File: config.mk
export PLATFORM = ihp-sg13g2
export DESIGN_NAME = dallanma_ongorucu
export DESIGN_NICKNAME = d
export VERILOG_FILES = /design/src/rtl/dallanma_ongorucu.sv
export SDC_FILE = /design/constraint.sdc
export NUM_CORES = 2
export LEC_CHECK = 0
export ABC_CLOCK_PERIOD_IN_PS = 7600
export BUFFER_PORTS_ARGS = -buffer_cell sg13g2_buf_4
export CORE_UTILIZATION = 41
export CTS_BUF_LIST = sg13g2_buf_2
export CTS_CLUSTER_DIAMETER = 120
export DETAILED_ROUTE_END_ITERATION = 8
export GPL_TIMING_DRIVEN = 0
export SLEW_MARGIN = 20
export SYNTH_ARGS = -nofsm -noshare
export SYNTH_HDL_FRONTEND = slang
export SYNTH_SLANG_ARGS = --single-unit
File: constraint.sdc
create_clock -name clk_i -period 7.6 [get_ports clk_i]
set_input_delay 1.52 -clock clk_i [delete_from_list [all_inputs] [get_ports clk_i]]
set_output_delay 1.52 -clock clk_i [all_outputs]
set_load 0.05 [all_outputs]
File: src/rtl/dallanma_ongorucu.sv
// Direct-mapped branch predictor. Fetch lookups are answered one cycle later from
// a tag/target/2-bit-counter table, which the execute-stage g2_* port trains.
module dallanma_ongorucu #(
  parameter int PS_BIT    = 32,
  parameter int SATIR     = 64,
  parameter int SAYAC_BIT = 32
) (
  input  logic                 clk_i,
  input  logic                 rst_i,
  input  logic                 ongoru_istek_i,
  input  logic [PS_BIT-1:0]    ongoru_ps_i,
  input  logic                 ongoru_duraklat_i,
  input  logic                 ongoru_bosalt_i,
  output logic                 ongoru_gecerli_o,
  output logic [PS_BIT-1:0]    ongoru_ps_o,
  output logic                 ongoru_atla_o,
  output logic [PS_BIT-1:0]    ongoru_hedef_o,
  input  logic [PS_BIT-1:0]    g2_ps_i,
  input  logic                 g2_guncelle_i,
  input  logic                 g2_atladi_i,
  input  logic                 g2_hatali_tahmin_i,
  input  logic [PS_BIT-1:0]    g2_hedef_i,
  output logic [SAYAC_BIT-1:0] sayac_guncelle_o,
  output logic [SAYAC_BIT-1:0] sayac_hatali_o
);
  localparam int IDX     = $clog2(SATIR);
  localparam int TAG_BIT = PS_BIT - IDX - 2;

  logic [SATIR-1:0]       gecerli_tab;
  logic [SATIR-1:0][1:0]  sayac_tab;
  logic [TAG_BIT-1:0]     etiket_tab [SATIR];
  logic [PS_BIT-1:0]      hedef_tab  [SATIR];

  logic [IDX-1:0]     l_idx, u_idx;
  logic [TAG_BIT-1:0] l_tag, u_tag;
  logic               l_hit, l_atla, u_hit;
  logic [PS_BIT-1:0]  l_hedef;
  logic               unused_ps_bits;

  assign unused_ps_bits = ^{ongoru_ps_i[1:0], g2_ps_i[1:0]};

  // Lookup reads the table as it stood before this edge's update (read-old).
  assign l_idx   = ongoru_ps_i[IDX+1:2];
  assign l_tag   = ongoru_ps_i[PS_BIT-1:IDX+2];
  assign l_hit   = gecerli_tab[l_idx] && (etiket_tab[l_idx] == l_tag);
  assign l_atla  = l_hit && sayac_tab[l_idx][1];
  assign l_hedef = l_atla ? hedef_tab[l_idx] : ongoru_ps_i + PS_BIT'(4);

  assign u_idx = g2_ps_i[IDX+1:2];
  assign u_tag = g2_ps_i[PS_BIT-1:IDX+2];
  assign u_hit = gecerli_tab[u_idx] && (etiket_tab[u_idx] == u_tag);

  always_ff @(posedge clk_i or posedge rst_i) begin
    if (rst_i) begin
      ongoru_gecerli_o <= 1'b0;
      ongoru_ps_o      <= '0;
      ongoru_atla_o    <= 1'b0;
      ongoru_hedef_o   <= '0;
    end else if (ongoru_bosalt_i) begin
      ongoru_gecerli_o <= 1'b0;
    end else if (!ongoru_duraklat_i) begin
      ongoru_gecerli_o <= ongoru_istek_i;
      if (ongoru_istek_i) begin
        ongoru_ps_o    <= ongoru_ps_i;
        ongoru_atla_o  <= l_atla;
        ongoru_hedef_o <= l_hedef;
      end
    end
  end

  always_ff @(posedge clk_i or posedge rst_i) begin
    if (rst_i) begin
      gecerli_tab <= '0;
      for (int i = 0; i < SATIR; i++) sayac_tab[i] <= 2'b01;
    end else if (g2_guncelle_i) begin
      if (u_hit) begin
        if (g2_atladi_i && sayac_tab[u_idx] != 2'b11)
          sayac_tab[u_idx] <= sayac_tab[u_idx] + 2'b01;
        else if (!g2_atladi_i && sayac_tab[u_idx] != 2'b00)
          sayac_tab[u_idx] <= sayac_tab[u_idx] - 2'b01;
      end else if (g2_atladi_i) begin
        gecerli_tab[u_idx] <= 1'b1;
        sayac_tab[u_idx]   <= 2'b10;
      end
    end
  end

  // Tag and target need no reset; a cleared valid bit masks them. On a taken
  // hit the tag rewrite is a no-op, so both cases share one write.
  always_ff @(posedge clk_i) begin
    if (!rst_i && g2_guncelle_i && g2_atladi_i) begin
      etiket_tab[u_idx] <= u_tag;
      hedef_tab[u_idx]  <= g2_hedef_i;
    end
  end

  always_ff @(posedge clk_i or posedge rst_i) begin
    if (rst_i) begin
      sayac_guncelle_o <= '0;
      sayac_hatali_o   <= '0;
    end else if (g2_guncelle_i) begin
      sayac_guncelle_o <= sayac_guncelle_o + SAYAC_BIT'(1);
      if (g2_hatali_tahmin_i) sayac_hatali_o <= sayac_hatali_o + SAYAC_BIT'(1);
    end
  end
endmodule

==> summary.txt <==
Floorplanning
  • Initial Util: around 41%
  • N_taps: 0
  • Die W: slightly below 1 mm
  • Core Rows: roughly 250
  • Core area: roughly 860000 µm²
  • Die height: slightly below 1 mm
  • Die area: between 900000 and 1000000 µm²
  • Io pins: between 200 and 250

Layout
  • Non-Filler Instances: about 19000
  • Share of cells above drive strength 1: under 10%
  • Layout area overhead: 12.92%
  • Net count, final: a little under 20000

Global routing
  • Total GRT Usage: between 10% and 20%
  • Total gr overflow: 0
  • Vias in the first global route: approximately 140k
  • Antenna violations before repair: 73
  • First-pass GRT wire length: between 1500 and 2000 mm
  • Largest net degree at the start of global routing: 17

Run
  • Max cap viols: 4

Critical path
  • CP Cell Sequence: buf_8 > buf_8 > buf_1 > buf_4 > buf_1 > buf_8 > buf_1 > buf_2 > buf_1 > a21oi_1 > o21ai_1 > a21oi_1 > nor4_1 > xor2_1 > nor4_1 > nand4_1 > nor4_1 > buf_4 > buf_8 > buf_1 > mux2_1 > mux2_1
  • CP Class: in -> reg
  • WP data required: 8680 ps
  • CP endpoint kind: register
  • CP top delay family: buffers and inverters
  • Crit-path slowest cell: buf_1
  • Critical Path Fanout Max: 8
  • Arrival time worst endpoint: 9460 ps
  • CP startpoint kind: input port
  • Crit path buf inv count: 12
  • Crit path top cell by count: buf_1
  • Max incr delay on CP: 890 ps

Placement
  • Placed Cells: 18513
  • DP Wirelength: between 1000 and 1500 mm
  • Placer Congestion: around 0.68
  • PortBufs: approximately 140

STA
  • Hold slack final: ~300 ps
  • Minimum clock period: roughly 8400 ps
  • RSZ-0062 raised after global routing: no
  • Fin crit share: 110.3%
  • Max-fanout violation count: 23
  • Hold Vio Cnt, Final: 0
  • Slew margin rel.: roughly half
  • Final setup margin: -784.5 ps
  • Final setup vio count: between 200 and 250
  • Final worst clock skew: roughly 130 ps
  • Slew Viols, Final: 0
  • F_max: 119.3 MHz
  • Slew @ Worst Pin: around 1300 ps

Status
  • Run status: complete, but fails checks
  • Failing checks: capacitance limit, fanout limit, setup timing

Routing
  • Vias: between 150k and 200k
  • DRT Pass-1 Iters: 9
  • DRC: 0
  • Wire per inst: about 76 µm
  • Via/cell ratio: between 7 and 8
  • ANT nets after route: 0
  • Initial DRC Count: roughly 22000
  • Final WL: roughly 1500 mm

Synth
  • Sequential cell area fraction in the yosys report: a little over half
  • Post-Syn Area: 354500 µm²
  • Synth warnings: 1
  • Syn Inst Count: ~13000
  • Seq cells post-synth: slightly below 4000
  • Mean Syn Cell Area: ~27 µm²
  • Synth unique cells: between 40 and 50

Clock network
  • Clk buf depth: 5
  • CTS Sinks: 3906
  • Post-CTS Setup Inserts: 0
  • Clock Latency Late Sink: approximately 1300 ps
  • H-Tree Depth: 7
  • Num CTS Buffers: 691
  • Clock slew at reported path FFs: roughly 90 ps
  • CTS tree: built
  • Resized cells post-CTS: 15
  • Hold buffers post-CTS: 0
  • Root Buffer: buf_2

Power and ir drop
  • Pwr dens: between 100 and 150 nW/µm²
  • Peak supply drop: about 2000 µV
  • Leakage: 30960 nW

Worst hold path
  • Worst hold path type: reg -> reg
## registers in the layout, summed over array words and instances (netlist names)
register          flops
sayac_tab           128
ongoru_gecerli_o      1
gecerli_tab          64
sayac_guncelle_o     32
hedef_tab          2048
ongoru_atla_o         1
etiket_tab         1536
ongoru_hedef_o       32
ongoru_ps_o          32
sayac_hatali_o       32
## layer usage
metal	share of wire [%]	wire length [µm]	global-route usage [%]	vias to the layer above
Metal5	5.2	77010	2.697	-
Metal3	41	610400	30.33	13456
Metal2	37	547200	37.45	73387
Metal4	16	242100	8.705	3819
Metal1	-	-	-	62389
## per-stage QoR
stage / worst slack (ps) / total power [mW] / utilization [%] / instance area, µm² / setup TNS (ps)
after floorplan: 2310 / 32.57 / - / 380500 / 0
after global placement: -900.4 / 34.27 / 44.45 / 382600 / -1019220
after detailed placement: -2345 / 34.65 / 45.69 / 393200 / -440020
after CTS: 86.99 / 40.61 / 46.46 / 399800 / 0
after global routing: 35.48 / 41.64 / 46.48 / 400100 / 0
final: -784.5 / 41.23 / 46.52 / 400300 / -93440
## cell usage in the layout, fill, tap and decap left out, types with 6 or more instances in the layout
| cell type | count |
|---|---|
| and3_2 | 6 |
| buf_2 | 887 |
| nand2b_1 | 229 |
| nand2_1 | 181 |
| nand4_1 | 108 |
| mux4_1 | 1180 |
| a221oi_1 | 188 |
| nand3_1 | 84 |
| or2_1 | 20 |
| buf_4 | 356 |
| and2_1 | 50 |
| o21ai_1 | 356 |
| a21oi_1 | 175 |
| antennanp | 88 |
| a21o_1 | 107 |
| inv_2 | 9 |
| nor2_2 | 7 |
| and3_1 | 17 |
| inv_1 | 36 |
| buf_16 | 31 |
| dfrbpq_1 | 3906 |
| nor3_1 | 89 |
| nor4_1 | 29 |
| nor2b_1 | 38 |
| xor2_1 | 58 |
| nor2_1 | 253 |
| mux2_1 | 4123 |
| xnor2_1 | 77 |
| buf_8 | 208 |
| a22oi_1 | 376 |
| buf_1 | 2424 |
| and4_1 | 13 |
| tiehi | 3584 |
## final timing paths
kind,start,endpoint,slack [ps],cells past startpoint
setup reg to reg,etiket_tab[21][19],ongoru_hedef_o[5],2970,15
max in group asynchronous,rst_i,sayac_tab[39],4700,9
hold / removal,sayac_guncelle_o[31],sayac_guncelle_o[31],290,1
hold reg to reg,sayac_guncelle_o[31],sayac_guncelle_o[31],290,1
min in group asynchronous,rst_i,ongoru_hedef_o[10],1380,3
setup / recovery,ongoru_ps_i[2],ongoru_hedef_o[5],-780,22
## synthesized netlist by cell type, drive strengths merged
cell type | n | area, µm²
a21o | 108 | 1374
a21oi | 176 | 1602
a221oi | 188 | 2729
a22oi | 376 | 4079
and2 | 50 | 453.6
and3 | 23 | 292.1
and4 | 15 | 221.4
buf | 1598 | 17960
dfrbpq | 3906 | 191400
inv | 33 | 188.7
mux2 | 4123 | 74810
mux4 | 1180 | 44960
nand2 | 183 | 1335
nand2b | 230 | 2092
nand3 | 84 | 762.0
nand3b | 3 | 38.10
nand4 | 108 | 1176
nor2 | 260 | 1912
nor2b | 39 | 357.4
nor3 | 93 | 872.7
nor4 | 34 | 413.7
o21ai | 356 | 3230
or2 | 20 | 181.4
or3 | 5 | 63.50
or4 | 5 | 72.58
tiehi | 1 | 7.258
xnor2 | 77 | 1118
xor2 | 58 | 841.9
## report_power, final
| group | switching (mW) | total [mW] | internal (mW) |
|---|---|---|---|
| Clock | 5.11 | 7.04 | 1.91 |
| Sequential | 0.550 | 29.4 | 28.8 |
| Combinational | 2.81 | 4.82 | 2.01 |
## cell families (layout without fill, tap and decap cells)
| family | after synthesis | count (layout) | share of synthesized area (%) |
|---|---|---|---|
| compound gates | 1204 | 1204 | 3.671 |
| buf+inv | 1631 | 3957 | 5.119 |
| mux | 5303 | 5303 | 33.79 |
| simple gates | 1152 | 1152 | 2.890 |
| xor+xnor | 135 | 135 | 0.5528 |
| other cells | 1 | 3672 | 0.002047 |
| flops | 3906 | 3906 | 53.98 |
## final cells by class
cell class                 count  area (µm²)
fill                       47389      460300
sequential                  3906      191400
multi-input combinational   7794      145000
tie                         3584       26010
buffer                      1598       17960
timing repair buffer        1599       12730
clock buffer                 709        6432
antenna                       88       479.0
inverter                      33       190.5
clock inverter                18       157.9
(Power assumes the default switching activity.)
